[src/rtl/backdoor_spi_pkg.sv]
// Shared definitions for the backdoor SPI slave: FSM state encoding,
// command field layout and a small elaboration-time helper.
package backdoor_spi_pkg;

    typedef enum logic [2:0] {
        IDLE    = 3'd0,
        CMD     = 3'd1,
        ADDR    = 3'd2,
        WDATA   = 3'd3,
        RD_WAIT = 3'd4,
        TDATA   = 3'd5,
        DONE    = 3'd6
    } state_e;

    localparam int CMD_WIDTH  = 8;
    localparam int CMD_RW_BIT = 7;

    // Largest of three widths; sizes the RX shifter and the bit counter.
    function automatic int max3(input int a, input int b, input int c);
        int m;
        m = a;
        if (b > m) m = b;
        if (c > m) m = c;
        return m;
    endfunction

endpackage

[src/rtl/backdoor_spi_shift_reg.sv]
// Parameterised MSB-first shift register with parallel load.
// Load has priority over shift; bits enter at the LSB end.
module backdoor_spi_shift_reg #(
    parameter int WIDTH = 8
) (
    input  logic             clk_i,
    input  logic             rst_ni,
    input  logic             load_i,
    input  logic [WIDTH-1:0] load_data_i,
    input  logic             shift_i,
    input  logic             bit_i,
    output logic [WIDTH-1:0] data_o,
    output logic             msb_o
);

    logic [WIDTH-1:0] data_q;
    logic [WIDTH-1:0] data_d;

    // Next-state: parallel load wins over a shift in the same cycle.
    always_comb begin
        data_d = data_q;
        if (load_i) begin
            data_d = load_data_i;
        end else if (shift_i) begin
            data_d = {data_q[WIDTH-2:0], bit_i};
        end
    end

    // Register with synchronous active-low clear.
    always_ff @(posedge clk_i) begin
        if (!rst_ni) begin
            data_q <= '0;
        end else begin
            data_q <= data_d;
        end
    end

    assign data_o = data_q;
    assign msb_o  = data_q[WIDTH-1];

endmodule

[src/rtl/backdoor_spi_slave_core.sv]
// SPI mode-0 slave frame engine. Decodes edges from pre-synchronised
// SCK/CS_N/MOSI sample pairs, deserialises command/address/write data,
// issues single-cycle register strobes and shifts read data out on MISO.
module backdoor_spi_slave_core
    import backdoor_spi_pkg::*;
#(
    parameter int ADDR_WIDTH = 8,
    parameter int DATA_WIDTH = 32
) (
    input  logic                  i_CLK,
    input  logic                  i_RST_N,
    input  logic [1:0]            i_SCK_Q,
    input  logic [1:0]            i_CS_Q,
    input  logic [1:0]            i_MOSI_Q,
    input  logic [DATA_WIDTH-1:0] i_RDATA,
    output logic                  o_MISO,
    output logic                  o_MISO_OE,
    output logic                  o_WR_EN,
    output logic                  o_RD_EN,
    output logic [ADDR_WIDTH-1:0] o_ADDR,
    output logic [DATA_WIDTH-1:0] o_WDATA,
    output logic                  o_BUSY
);

    localparam int RX_WIDTH  = max3(CMD_WIDTH, ADDR_WIDTH, DATA_WIDTH);
    localparam int CNT_WIDTH = $clog2(RX_WIDTH + 1);

    localparam logic [CNT_WIDTH-1:0] CMD_LAST  = CNT_WIDTH'(CMD_WIDTH - 1);
    localparam logic [CNT_WIDTH-1:0] ADDR_LAST = CNT_WIDTH'(ADDR_WIDTH - 1);
    localparam logic [CNT_WIDTH-1:0] DATA_LAST = CNT_WIDTH'(DATA_WIDTH - 1);

    // Edge decode on the {older, newer} sample pairs.
    logic sck_rise;
    logic sck_fall;
    logic cs_start;
    logic cs_end;
    logic mosi_bit;

    assign sck_rise = (i_SCK_Q == 2'b01);
    assign sck_fall = (i_SCK_Q == 2'b10);
    assign cs_start = (i_CS_Q == 2'b10);
    assign cs_end   = (i_CS_Q == 2'b01);
    assign mosi_bit = i_MOSI_Q[1];

    state_e                 state_q, state_d;
    logic [CNT_WIDTH-1:0]   cnt_q, cnt_d;
    logic                   rw_q, rw_d;
    logic [ADDR_WIDTH-1:0]  addr_q, addr_d;
    logic [DATA_WIDTH-1:0]  wdata_q, wdata_d;
    logic                   wr_en_q, wr_en_d;
    logic                   rd_en_q, rd_en_d;
    logic                   rd_dly_q;
    logic                   miso_oe_q, miso_oe_d;

    // Shifter control.
    logic                   rx_clear;
    logic                   rx_shift;
    logic [RX_WIDTH-1:0]    rx_data;
    logic                   rx_msb;
    logic [RX_WIDTH-1:0]    rx_next;
    logic                   tx_load;
    logic [DATA_WIDTH-1:0]  tx_load_data;
    logic                   tx_shift;
    logic [DATA_WIDTH-1:0]  tx_data;
    logic                   tx_msb;

    // Field values are captured on the same cycle as the final bit is
    // shifted, so look at what the RX register is about to hold.
    assign rx_next = {rx_data[RX_WIDTH-2:0], mosi_bit};

    backdoor_spi_shift_reg #(
        .WIDTH (RX_WIDTH)
    ) u_rx (
        .clk_i       (i_CLK),
        .rst_ni      (i_RST_N),
        .load_i      (rx_clear),
        .load_data_i ('0),
        .shift_i     (rx_shift),
        .bit_i       (mosi_bit),
        .data_o      (rx_data),
        .msb_o       (rx_msb)
    );

    backdoor_spi_shift_reg #(
        .WIDTH (DATA_WIDTH)
    ) u_tx (
        .clk_i       (i_CLK),
        .rst_ni      (i_RST_N),
        .load_i      (tx_load),
        .load_data_i (tx_load_data),
        .shift_i     (tx_shift),
        .bit_i       (1'b0),
        .data_o      (tx_data),
        .msb_o       (tx_msb)
    );

    // Next-state, field capture and strobe generation.
    always_comb begin
        state_d      = state_q;
        cnt_d        = cnt_q + CNT_WIDTH'(1);
        rw_d         = rw_q;
        addr_d       = addr_q;
        wdata_d      = wdata_q;
        wr_en_d      = 1'b0;
        rd_en_d      = 1'b0;
        miso_oe_d    = miso_oe_q;
        rx_clear     = 1'b0;
        rx_shift     = 1'b0;
        tx_load      = 1'b0;
        tx_load_data = i_RDATA;
        tx_shift     = 1'b0;

        if (cs_end && (state_q inside {CMD, ADDR, WDATA, RD_WAIT, TDATA})) begin
            // Aborted frame: drop everything except the last completed address.
            state_d      = IDLE;
            miso_oe_d    = 1'b0;
            tx_load      = 1'b1;
            tx_load_data = '0;
        end else begin
            case (state_q)
                IDLE: begin
                    if (cs_start) begin
                        state_d  = CMD;
                        rx_clear = 1'b1;
                    end
                end
                CMD: begin
                    if (sck_rise) begin
                        rx_shift = 1'b1;
                        if (cnt_q == CMD_LAST) begin
                            rw_d    = rx_next[CMD_RW_BIT];
                            state_d = ADDR;
                        end
                    end
                end
                ADDR: begin
                    if (sck_rise) begin
                        rx_shift = 1'b1;
                        if (cnt_q == ADDR_LAST) begin
                            addr_d = rx_next[ADDR_WIDTH-1:0];
                            if (rw_q) begin
                                state_d = WDATA;
                            end else begin
                                state_d = RD_WAIT;
                                rd_en_d = 1'b1;
                            end
                        end
                    end
                end
                WDATA: begin
                    if (sck_rise) begin
                        rx_shift = 1'b1;
                        if (cnt_q == DATA_LAST) begin
                            wdata_d = rx_next[DATA_WIDTH-1:0];
                            wr_en_d = 1'b1;
                            state_d = DONE;
                        end
                    end
                end
                RD_WAIT: begin
                    // Read data arrives the cycle after the strobe; the first
                    // fall is only honoured once the MSB is already on MISO.
                    if (rd_dly_q) begin
                        tx_load   = 1'b1;
                        miso_oe_d = 1'b1;
                    end else if (sck_fall && miso_oe_q) begin
                        state_d = TDATA;
                    end
                end
                TDATA: begin
                    if (sck_fall) begin
                        tx_shift = 1'b1;
                    end
                    if (sck_rise && (cnt_q == DATA_LAST)) begin
                        state_d   = DONE;
                        miso_oe_d = 1'b0;
                    end else if (!sck_rise) begin
                        cnt_d = cnt_q;
                    end
                end
                DONE: begin
                    if (cs_end) begin
                        state_d = IDLE;
                    end
                end
                default: begin
                    state_d = IDLE;
                end
            endcase
        end

        // Counter only advances on shifting edges and restarts per state.
        if ((state_q inside {CMD, ADDR, WDATA}) && !sck_rise) begin
            cnt_d = cnt_q;
        end
        if (!(state_q inside {CMD, ADDR, WDATA, TDATA})) begin
            cnt_d = cnt_q;
        end
        if (state_d != state_q) begin
            cnt_d = '0;
        end
    end

    // State and output registers with synchronous active-low reset.
    always_ff @(posedge i_CLK) begin
        if (!i_RST_N) begin
            state_q   <= IDLE;
            cnt_q     <= '0;
            rw_q      <= 1'b0;
            addr_q    <= '0;
            wdata_q   <= '0;
            wr_en_q   <= 1'b0;
            rd_en_q   <= 1'b0;
            rd_dly_q  <= 1'b0;
            miso_oe_q <= 1'b0;
        end else begin
            state_q   <= state_d;
            cnt_q     <= cnt_d;
            rw_q      <= rw_d;
            addr_q    <= addr_d;
            wdata_q   <= wdata_d;
            wr_en_q   <= wr_en_d;
            rd_en_q   <= rd_en_d;
            rd_dly_q  <= rd_en_q;
            miso_oe_q <= miso_oe_d;
        end
    end

    assign o_MISO    = miso_oe_q & tx_msb;
    assign o_MISO_OE = miso_oe_q;
    assign o_WR_EN   = wr_en_q;
    assign o_RD_EN   = rd_en_q;
    assign o_ADDR    = addr_q;
    assign o_WDATA   = wdata_q;
    assign o_BUSY    = (state_q != IDLE);

    // Bits that exist for symmetry of the shifter/synchroniser interfaces.
    logic unused_bits;
    assign unused_bits = ^{i_MOSI_Q[0], rx_msb, rx_next, tx_data};

endmodule

[config.mk]
export PLATFORM = asap7
export DESIGN_NAME = backdoor_spi_slave_core
export DESIGN_NICKNAME = d
export VERILOG_FILES = /design/src/rtl/backdoor_spi_pkg.sv /design/src/rtl/backdoor_spi_shift_reg.sv /design/src/rtl/backdoor_spi_slave_core.sv
export SDC_FILE = /design/constraint.sdc
export NUM_CORES = 1
export LEC_CHECK = 0
export ABC_CLOCK_PERIOD_IN_PS = 675
export BUFFER_PORTS_ARGS = -buffer_cell BUFx4_ASAP7_75t_R
export CAP_MARGIN = 0
export CORE_AREA = 0.8 0.8 20 12.6
export CORNER = WC
export DETAILED_ROUTE_END_ITERATION = 8
export DIE_AREA = 0 0 20.8 13.4
export GPL_ROUTABILITY_DRIVEN = 0
export SYNTH_ARGS = -nofsm -noshare
export SYNTH_HDL_FRONTEND = slang
export SYNTH_SLANG_ARGS = --single-unit
[constraint.sdc]
# times in ps, capacitances in fF
create_clock -name i_CLK -period 675 [get_ports i_CLK]
set_clock_uncertainty 10 [all_clocks]
set_input_delay 101.25 -clock i_CLK [delete_from_list [all_inputs] [get_ports i_CLK]]
set_output_delay 101.25 -clock i_CLK [all_outputs]
set_load 2 [all_outputs]
==> reports/results.ini, run 1 <==
[status]
status=finished clean

[floorplanning]
die_x_um=20.8
die_h_um=13.4
core_um2=223
io_pins=85
row_count=43
die_area_um2=279
start_util_pct=39.0

[finish]
area_growth_pct=7.00
final_core_util_pct=41.7
final_common_cell=DFFHQNx1
layout_common_cells=117 x DFFHQNx1, 107 x OA211x2, 106 x NAND2x1
diodes=0
nets=732
register_area_um2=34.1
multi_input_area_um2=37.3
nFillCells=1087
drive_above_1_share_pct=37.8

[worst_setup_path]
crit_fanout=26
startpoint_type=flip-flop
slowest_delay_ps=166
r2r_slack_ps=115
cp.required_ps=775
worst_path_max_delay_cell=DFFHQNx1
crit_chain=NAND2x1 > NOR2x1 > BUFx5 > NOR2x1 > AO21x1 > OA211x2
end_kind=flip-flop
worst-setup-path-type=reg -> reg
cp.arrival_ps=660
cpMostUsedCell=NOR2x1

[logic_synthesis]
avgSynthCellArea_um2=0.119
ys_seq_area_share_pct=39.4
ys_warn_count=1
synthArstFlopShare_pct=0
synth_area_um2=86.7
syn_inst=731
synth_ff_type=DFFHQNx1
yosysUniqueCellTypes=27
synth_seq_cells=117
synth_nets=771

[timing]
min_period_over_period_pct=82.9
min_period_ps=560
finalSetupViolCount=0
rsz0062_at_grt=no
tightestPinTransition_ps=271
slew_headroom_pct=15.3
fmax_ghz=1.79
tns_ps=0
drv_slew=0
hold_violations=0

[power_and_ir_drop]
power_frac_clock_pct=51.3
power.density_nw_per_um2=4010
p_seq_share_pct=44.4
switchingPower_mw=0.0763
swShare_pct=20.5
internal-power_mw=0.294
leakagePower_nw=1420
ir_worst_vdd_v=0.00154
p_comb_share_pct=4.4

[routing]
drtAntennaViolNets=0
wl_per_cell_um=1.92
first_pass_iters=4
drt-vias-per-instance=7.07
num_vias=5584
drtIter0Drc=160
drc_errors=0
routed_wl_um=1520

[cts]
htreeDepth=4
post_cts_resized=0
cts_buffers=17
cts_hold_buf=0
clock_latency_ps=122
clk_path_buf_depth=2
cts_tree=done
cts_root_buffer=BUFx4
clock-sinks=117
postCtsSetupBuffers=0
clk_pin_slew_worst_paths_ps=21

[global_route]
grt_pass1_vias=5280
grt_util_all_layers_pct=6.84
grt_pass1_wl_um=2480
grt_max_degree=62
overflow=0

[placed_design]
port_buffers=83
hpwl_um=1020

[job]
max-cap-violations=0

[worst_hold_path]
hp-class=in -> reg

## power groups by stage
stage	logic [mW]	clock network, mW	registers, mW
finish	0.0162	0.191	0.165
global placement	0.0160	0	0.170
global route	0.0171	0.199	0.165
CTS	0.0162	0.193	0.165
detailed placement	0.0161	0	0.170
floorplan	0.0116	0	0.170
## registers in the layout (all words and copies together) (netlist names)
signal / count
o_WR_EN: 1
state_q: 3
o_ADDR: 8
cnt_q: 6
u_rx.data_o: 31
rd_dly_q: 1
o_MISO_OE: 1
u_tx.data_o: 32
rw_q: 1
o_RD_EN: 1
o_WDATA: 32
## layout make-up
type | count | area share, %
flip-flops and latches | 117 | 36.8
repair buffers | 93 | 10.1
clock buffers | 27 | 5.52
multi-input cells | 372 | 40.3
inverters | 91 | 4.29
well taps | 86 | 2.70
clock inverters | 4 | 0.346
## cell families (layout without fill, tap and decap cells)
logic type | after synthesis | count (layout) | synth area share (%)
xor gates and xnor gates | 3 | 3 | 0.555
and+or+nand+nor | 193 | 193 | 20.0
buffers and inverters | 242 | 215 | 17.6
AOI/OAI and AO/OA | 176 | 176 | 22.5
DFF | 117 | 117 | 39.4
## stage by stage
step / hold slack, ps / cell area [um^2] / power [mW] / worst slack, ps / instances
after floorplan: 97.3 / 86.7 / 0.182 / 163 / 731
final: 38.6 / 92.8 / 0.372 / 115 / 790
after global placement: 86.5 / 87.3 / 0.186 / 114 / 759
after CTS: 33.7 / 92.8 / 0.375 / 121 / 790
after global routing: 29.5 / 92.8 / 0.381 / 94.9 / 790
after detailed placement: 87.4 / 87.3 / 0.187 / 107 / 759
## Yosys cell counts, types with 2 or more instances
cell | number | area, um^2
XNOR2x2 | 3 | 0.481
AO32x1 | 3 | 0.350
OA21x2 | 8 | 0.816
AND4x1 | 11 | 1.12
OA31x2 | 2 | 0.437
AND2x2 | 15 | 1.31
OR4x1 | 2 | 0.204
BUFx6f | 2 | 0.292
OA211x2 | 107 | 12.5
OR2x2 | 3 | 0.262
NAND3x1 | 2 | 0.321
AND3x1 | 6 | 0.525
INVx1 | 91 | 3.98
BUFx2 | 141 | 10.3
DFFHQNx1 | 117 | 34.1
NOR2x1 | 37 | 3.24
OR3x1 | 7 | 0.612
AO21x1 | 50 | 4.37
BUFx3 | 8 | 0.700
OR5x1 | 3 | 0.350
AOI211x1 | 2 | 0.350
NAND2x1 | 106 | 9.27
## final timing paths
check / startpoint / endpoint / depth (start not counted)
max: state_q[1] / u_tx.data_o[20] / 6
min: i_MOSI_Q[1] / o_WDATA[0] / 2
max reg2reg: state_q[1] / u_tx.data_o[20] / 6
min reg2reg: o_RD_EN / rd_dly_q / 2
## worst max-delay path, delay by kind of cell (launching register included)
| family | cells | cell delay (ps) |
|---|---|---|
| AO/OA/AOI/OAI | 2 | 85 |
| flip-flops | 1 | 166 |
| buffers and inverters | 1 | 92 |
| AND/OR/NAND/NOR | 3 | 186 |
## metal layers
metal | GRT usage, % | vias to the layer above | routed length [um]
M7 | 0 | - | 0
M6 | 0 | 0 | 0
M5 | 2.41 | 0 | 55
M4 | 2.77 | 66 | 130
M3 | 11.6 | 288 | 646
M2 | 17.0 | 3000 | 685
M1 | - | 2230 | -
(Power assumes the default switching activity.)
==> inputs of run 2 (changes only) <==
Settings changed: ABC_AREA set to 1, ABC_CLOCK_PERIOD_IN_PS 675 to 520, CORE_AREA 0.8 0.8 20 12.6 to 0.8 0.8 20.2 12.7, DIE_AREA 0 0 20.8 13.4 to 0 0 21 13.5.
Clock period 675 ps to 520 ps, I/O delays scaled along.
==> run 2 against run 1 <==
Area after synthesis is 2.8% higher. Non-clock buffer count up 8. Sequential share of layout area is 2.1 points lower. Core utilization rose by 1.1 points. First-iteration DRC count fell by 4.4%. Global-route usage down 0.052 points. Final area rose by 6.1%. Largest cell class unchanged.
==> reports/results.ini, run 2 <==
[status]
status=finished clean  ; unchanged

[routing]
drt-vias-per-instance=6.69  ; was 7.07
routed_wl_um=1520  ; unchanged
drtAntennaViolNets=0  ; unchanged
drc_errors=0  ; unchanged
first_pass_iters=4  ; unchanged
wl_per_cell_um=1.82  ; was 1.92 um
drtIter0Drc=153  ; was 160
num_vias=5589  ; was 5584

[global_route]
grt_max_degree=57  ; was 62
overflow=0  ; unchanged
grt_pass1_vias=5420  ; was 5280
grt_pass1_wl_um=2460  ; was 2480 um
grt_util_all_layers_pct=6.79  ; was 6.84%

[logic_synthesis]
ys_seq_area_share_pct=38.3  ; was 39.4%
ys_warn_count=1  ; unchanged
synthArstFlopShare_pct=0  ; unchanged
synth_area_leader_cell=DFFHQNx1  ; unchanged
syn_inst=726  ; was 731
synth_top_cells_by_area=DFFHQNx1 38%, NAND2x1 13%, OA211x2 8.4%  ; was DFFHQNx1 39%, OA211x2 14%, BUFx2 12%
synth_area_um2=89.2  ; was 86.7 um^2
synth.top_cell.area_share_pct=38.3  ; was 39.4%
synth_ff_type=DFFHQNx1  ; unchanged
yosysUniqueCellTypes=33  ; was 27
synth_most_common_cell=NAND2x1  ; was BUFx2
avgSynthCellArea_um2=0.123  ; was 0.119 um^2
synth_nets=766  ; was 771
yosys-top-cells-count=137 x NAND2x1, 117 x DFFHQNx1, 92 x INVx1  ; was 141 x BUFx2, 117 x DFFHQNx1, 107 x OA211x2
synth_seq_cells=117  ; unchanged

[timing]
fmax_ghz=1.99  ; was 1.79 GHz
finalSetupViolCount=0  ; unchanged
drv_slew=0  ; unchanged
rsz0062_at_grt=no  ; unchanged
min_period_over_period_pct=96.9  ; was 82.9%
tns_ps=0  ; unchanged
tightestPinTransition_ps=149  ; was 271 ps
hold_violations=0  ; unchanged
min_period_ps=504  ; was 560 ps
slew_headroom_pct=53.4  ; was 15.3%

[cts]
clk_path_buf_depth=2  ; unchanged
htreeDepth=4  ; unchanged
clock_latency_ps=122  ; about the same
cts_tree=done  ; unchanged
cts_root_buffer=BUFx4  ; unchanged
clock-sinks=117  ; unchanged
cts_hold_buf=0  ; unchanged
clk_pin_slew_worst_paths_ps=21  ; about the same
cts_buffers=17  ; unchanged

[worst_setup_path]
cp.arrival_ps=592  ; was 660 ps
worst-setup-path-type=reg -> reg  ; unchanged
cp.required_ps=608  ; was 775 ps
crit_chain=NOR2x2 > NAND2x2 > INVx1 > NAND2x1 > AND3x4 > BUFx2 > AO21x1 > AND3x2  ; was NAND2x1 > NOR2x1 > BUFx5 > NOR2x1 > AO21x1 > OA211x2
crit_fanout=10  ; was 26
slowest_delay_ps=125  ; was 166 ps
cp-startpoint=state_q[2]  ; was state_q[1]
crit_end=u_tx.data_o[20]  ; unchanged
r2r_cells=8  ; was 6
end_kind=flip-flop  ; unchanged
worst_path_max_delay_cell=DFFHQNx1  ; unchanged
timing.rr.end=u_tx.data_o[20]  ; unchanged
worstReg2RegStart=state_q[2]  ; was state_q[1]
r2r_slack_ps=16  ; was 115 ps
startpoint_type=flip-flop  ; unchanged

[power_and_ir_drop]
power.density_nw_per_um2=5340  ; was 4010 nW/um^2
switchingPower_mw=0.107  ; was 0.0763 mW
power_frac_clock_pct=51.5  ; was 51.3%
total_power_mw=0.526  ; was 0.372 mW
leakagePower_nw=1490  ; was 1420 nW
p_seq_share_pct=41.8  ; was 44.4%
swShare_pct=20.4  ; was 20.5%
ir_worst_vdd_v=0.00179  ; was 0.00154 V
internal-power_mw=0.417  ; was 0.294 mW
p_comb_share_pct=6.6  ; was 4.4%

[placed_design]
hpwl_um=1060  ; was 1020 um
port_buffers=83  ; unchanged

[finish]
diodes=0  ; unchanged
nets=776  ; was 732
final_common_cell=NAND2x1  ; was DFFHQNx1
layout_common_cells=137 x NAND2x1, 117 x DFFHQNx1, 92 x INVx1  ; was 117 x DFFHQNx1, 107 x OA211x2, 106 x NAND2x1
drive_above_1_share_pct=38.4  ; was 37.8%
area_growth_pct=10.4  ; was 7.00%

[floorplanning]
die_h_um=13.5  ; was 13.4 um
io_pins=85  ; unchanged
die_area_um2=284  ; was 279 um^2
start_util_pct=38.7  ; was 39.0%
row_count=44  ; was 43
core_um2=230  ; was 223 um^2
die_x_um=21  ; was 20.8 um

[worst_hold_path]
hp-class=in -> reg  ; unchanged
hp-start=i_MOSI_Q[1]  ; unchanged

[job]
max-cap-violations=0  ; unchanged

-- run 2: cell count changes in the layout (fill, tap and decap cells not counted), moves of 11 or more --
cell,before,now
OA21x2,8,33
AND3x2,0,30
NOR2x1,37,20
OA211x2,107,64
NAND2x1,106,137
AND2x2,15,4
-- run 2: cell type report --
class | count | area (um^2)
Fill cell | 1138 | 132
Clock buffer | 28 | 5.83
Tap cell | 88 | 2.57
Clock inverter | 2 | 0.175
Inverter | 97 | 4.36
Multi-Input combinational cell | 402 | 41.0
Timing Repair Buffer | 101 | 10.4
Sequential cell | 117 | 34.1
-- run 2: repair_timing --
item / CTS / global route
endpoints found under the hold margin: 0 / 0
resized for setup: 0 / 2
setup buffers: 0 / 1
setup endpoints to repair: 0 / 6
-- run 2: how the worst min path moves through the flow --
stage                     depth (start not counted)  slack (ps)             end
after floorplan                                   1          68        rd_dly_q
after global placement                            1          73        rd_dly_q
after detailed placement                          1          75        rd_dly_q
after CTS                                         2           5  u_rx.data_o[0]
after global routing                              2           3  u_rx.data_o[0]
final                                             2          11  u_rx.data_o[0]
-- run 2: cell families after synthesis --
family	count (synthesis)	share of synthesized area [%]
buffers and inverters	207	15.8
xor gates and xnor gates	7	1.26
DFF	117	38.3
and+or+nand+nor	240	26.2
AOI/OAI and AO/OA	155	18.5
-- run 2: metal layers --
| layer | vias up | part of all wire (%) | wire length (um) | GRT usage [%] |
|---|---|---|---|---|
| M2 | 2993 | 46 | 699 | 16.6 |
| M7 | - | 0 | 0 | 0 |
| M6 | 0 | 0 | 0 | 0 |
| M5 | 0 | 4.0 | 60 | 2.63 |
| M4 | 77 | 6.5 | 98 | 2.20 |
| M1 | 2295 | - | - | - |
| M3 | 224 | 43 | 659 | 11.9 |
-- run 2: power groups by stage --
stage | Sequential, mW | Combinational [mW] | Clock [mW]
global placement | 0.227 | 0.0345 | 0
floorplan | 0.226 | 0.0297 | 0
global route | 0.220 | 0.0368 | 0.283
detailed placement | 0.227 | 0.0349 | 0
finish | 0.220 | 0.0349 | 0.271
CTS | 0.220 | 0.0351 | 0.275
-- run 2: through the flow --
step | util, % | std cells | setup slack, ps | hold slack (ps) | area [um^2]
after floorplan | - | 726 | 64.8 | 68.4 | 89.2
after global placement | 40.1 | 804 | 24.3 | 72.9 | 92.3
after detailed placement | 40.1 | 804 | 15.2 | 75.2 | 92.3
after CTS | 42.7 | 834 | 15.0 | 4.59 | 98.3
after global routing | 42.7 | 835 | 1.32 | 2.68 | 98.4
final | 42.7 | 835 | 16.4 | 11.5 | 98.4
-- run 2: critical path: cells and delay by family (launching register included) --
kind,cells,cell delay (ps)
AOI/OAI and AO/OA,1,37
DFF,1,125
and+or+nand+nor,5,218
buffers and inverters,2,87
==> inputs of run 3 (changes only) <==
Settings changed: ABC_CLOCK_PERIOD_IN_PS 520 to 510.
Clock period 520 ps to 510 ps, I/O delays scaled along.
==> run 3 against run 2 <==
Highest routed layer unchanged. Clock power increased by 6%. Sequential power rose by 2%. Hold slack worse by 6.3 ps. Worst setup slack gained 0.19 ps. Critical path depth up 1. Sequential cell count is the same. Count of clock-buffer cells in the layout down 1. Global-route usage decreased by 0.056 points. Core utilization rose by 0.25 points. Critical endpoint is now u_tx.data_o[7]. Final area grew 0.59%.
==> reports/results.ini, run 3 (synthesized netlist as in run 2, its figures left out) <==
[finish]
final_core_util_pct=43.0  ; was 42.7%
drive_above_1_share_pct=38.7  ; was 38.4%
final_common_cell=NAND2x1  ; unchanged
diodes=0  ; unchanged
nets=778  ; was 776
layout_common_cells=137 x NAND2x1, 117 x DFFHQNx1, 92 x INVx1  ; unchanged
area_growth_pct=11.1  ; was 10.4%
nFillCells=1101  ; was 1138

[timing]
min_period_ps=493  ; was 504 ps
min_period_over_period_pct=96.8  ; was 96.9%
tightestPinTransition_ps=150  ; was 149 ps
finalSetupViolCount=0  ; unchanged
setup_ws_ps=16.5  ; was 16.4 ps
tns_ps=0  ; unchanged
whs_ps=5.17  ; was 11.5 ps
fmax_ghz=2.03  ; was 1.99 GHz
slew_headroom_pct=53.3  ; was 53.4%
hold_violations=0  ; unchanged
drv_slew=0  ; unchanged
rsz0062_at_grt=no  ; unchanged

[cts]
cts_buffers=17  ; unchanged
htreeDepth=4  ; unchanged
clk_pin_slew_worst_paths_ps=22  ; was 21 ps
cts_hold_buf=0  ; unchanged
cts_root_buffer=BUFx4  ; unchanged
clock-sinks=117  ; unchanged
clock_latency_ps=122  ; about the same
cts_tree=done  ; unchanged
postCtsSetupBuffers=0  ; unchanged
clk_path_buf_depth=2  ; unchanged
post_cts_resized=0  ; unchanged

[worst_setup_path]
r2r_cells=9  ; was 8
crit_end=u_tx.data_o[7]  ; was u_tx.data_o[20]
cp.required_ps=597  ; was 608 ps
crit_fanout=16  ; was 10
worst-setup-path-type=reg -> reg  ; unchanged
r2r_slack_ps=17  ; was 16 ps
end_kind=flip-flop  ; unchanged
cp.arrival_ps=581  ; was 592 ps
cp-startpoint=state_q[1]  ; was state_q[2]
startpoint_type=flip-flop  ; unchanged
timing.rr.end=u_tx.data_o[7]  ; was u_tx.data_o[20]
worstReg2RegStart=state_q[1]  ; was state_q[2]

[job]
max-cap-violations=0  ; unchanged

[routing]
num_vias=5546  ; was 5589
first_pass_iters=3  ; was 4
drtAntennaViolNets=0  ; unchanged
drt-vias-per-instance=6.61  ; was 6.69
drc_errors=0  ; unchanged
routed_wl_um=1510  ; was 1520 um
drtIter0Drc=131  ; was 153
wl_per_cell_um=1.80  ; was 1.82 um

[worst_hold_path]
hold_depth=2  ; unchanged
hp-class=in -> reg  ; unchanged

[global_route]
grt_pass1_wl_um=2460  ; about the same
overflow=0  ; unchanged
grt_pass1_vias=5271  ; was 5420
grt_max_degree=64  ; was 57
grt_util_all_layers_pct=6.73  ; was 6.79%

[placed_design]
port_buffers=83  ; unchanged
hpwl_um=1050  ; was 1060 um
pre_cts_ws_ps=18.9  ; was 15.2 ps

[floorplanning]
row_count=44  ; unchanged
core_um2=230  ; unchanged
die_x_um=21  ; unchanged
io_pins=85  ; unchanged
die_h_um=13.5  ; unchanged
die_area_um2=284  ; unchanged
start_util_pct=38.7  ; unchanged

[power_and_ir_drop]
leakagePower_nw=1500  ; was 1490 nW
power.density_nw_per_um2=5520  ; was 5340 nW/um^2
ir_worst_vdd_v=0.00240  ; was 0.00179 V
total_power_mw=0.546  ; was 0.526 mW

[status]
status=finished clean  ; unchanged

## run 3: changes by cell type in the layout (fill, tap and decap cells not counted)
cell    before  now
BUFx10      20   17
BUFx5        0    3
BUFx3        3    1
BUFx6f       6    8
BUFx24       3    4
INVx3        4    5
INVx5        1    2
INVx6        0    1
## run 3: critical path: stages, from the launching register on
cell and delay, ps:
DFFHQNx1 115, INVx3 28, NOR2x2 32, NAND2x2 37
INVx1 25, NAND2x1 22, AND3x4 68, BUFx6f 51
AO21x1 32, AND3x2 40
## run 3: area by class of cell
type                    instances  area (um^2)  area share [%]
multi-input cells             402         41.0            41.4
inverters                      97         4.36            4.40
clock buffers                  27         5.86            5.92
well taps                      88         2.57            2.59
flip-flops and latches        117         34.1            34.5
clock inverters                 5        0.467           0.471
repair buffers                103         10.7            10.8
## run 3: worst min path at each step
stage                        from              end  slack, ps
final                     i_RST_N  u_tx.data_o[26]          5
after global routing      i_RST_N  u_tx.data_o[24]        0.3
after CTS                 i_RST_N  u_tx.data_o[26]          3
after detailed placement  o_RD_EN         rd_dly_q         73
after global placement    o_RD_EN         rd_dly_q         73
after floorplan           o_RD_EN         rd_dly_q         68
## run 3: report_power, final
part	switching [mW]	total [mW]	internal, mW
Combinational	0.0171	0.0359	0.0177
Clock	0.0934	0.286	0.193
Sequential	0.00358	0.224	0.220
## run 3: stage by stage
| step | std cells | cell area (um^2) |
|---|---|---|
| after CTS | 838 | 98.9 |
| after detailed placement | 806 | 92.6 |
| after floorplan | 726 | 89.2 |
| final | 839 | 99.0 |
| after global placement | 806 | 92.6 |
| after global routing | 839 | 99.0 |
## run 3: metal layers
metal | vias up | wire length, um | global-route usage [%]
M7 | - | 0 | 0
M6 | 0 | 0 | 0
M5 | 0 | 54 | 2.11
M4 | 75 | 109 | 2.33
M3 | 221 | 652 | 11.7
M2 | 2950 | 694 | 16.9
M1 | 2300 | - | -
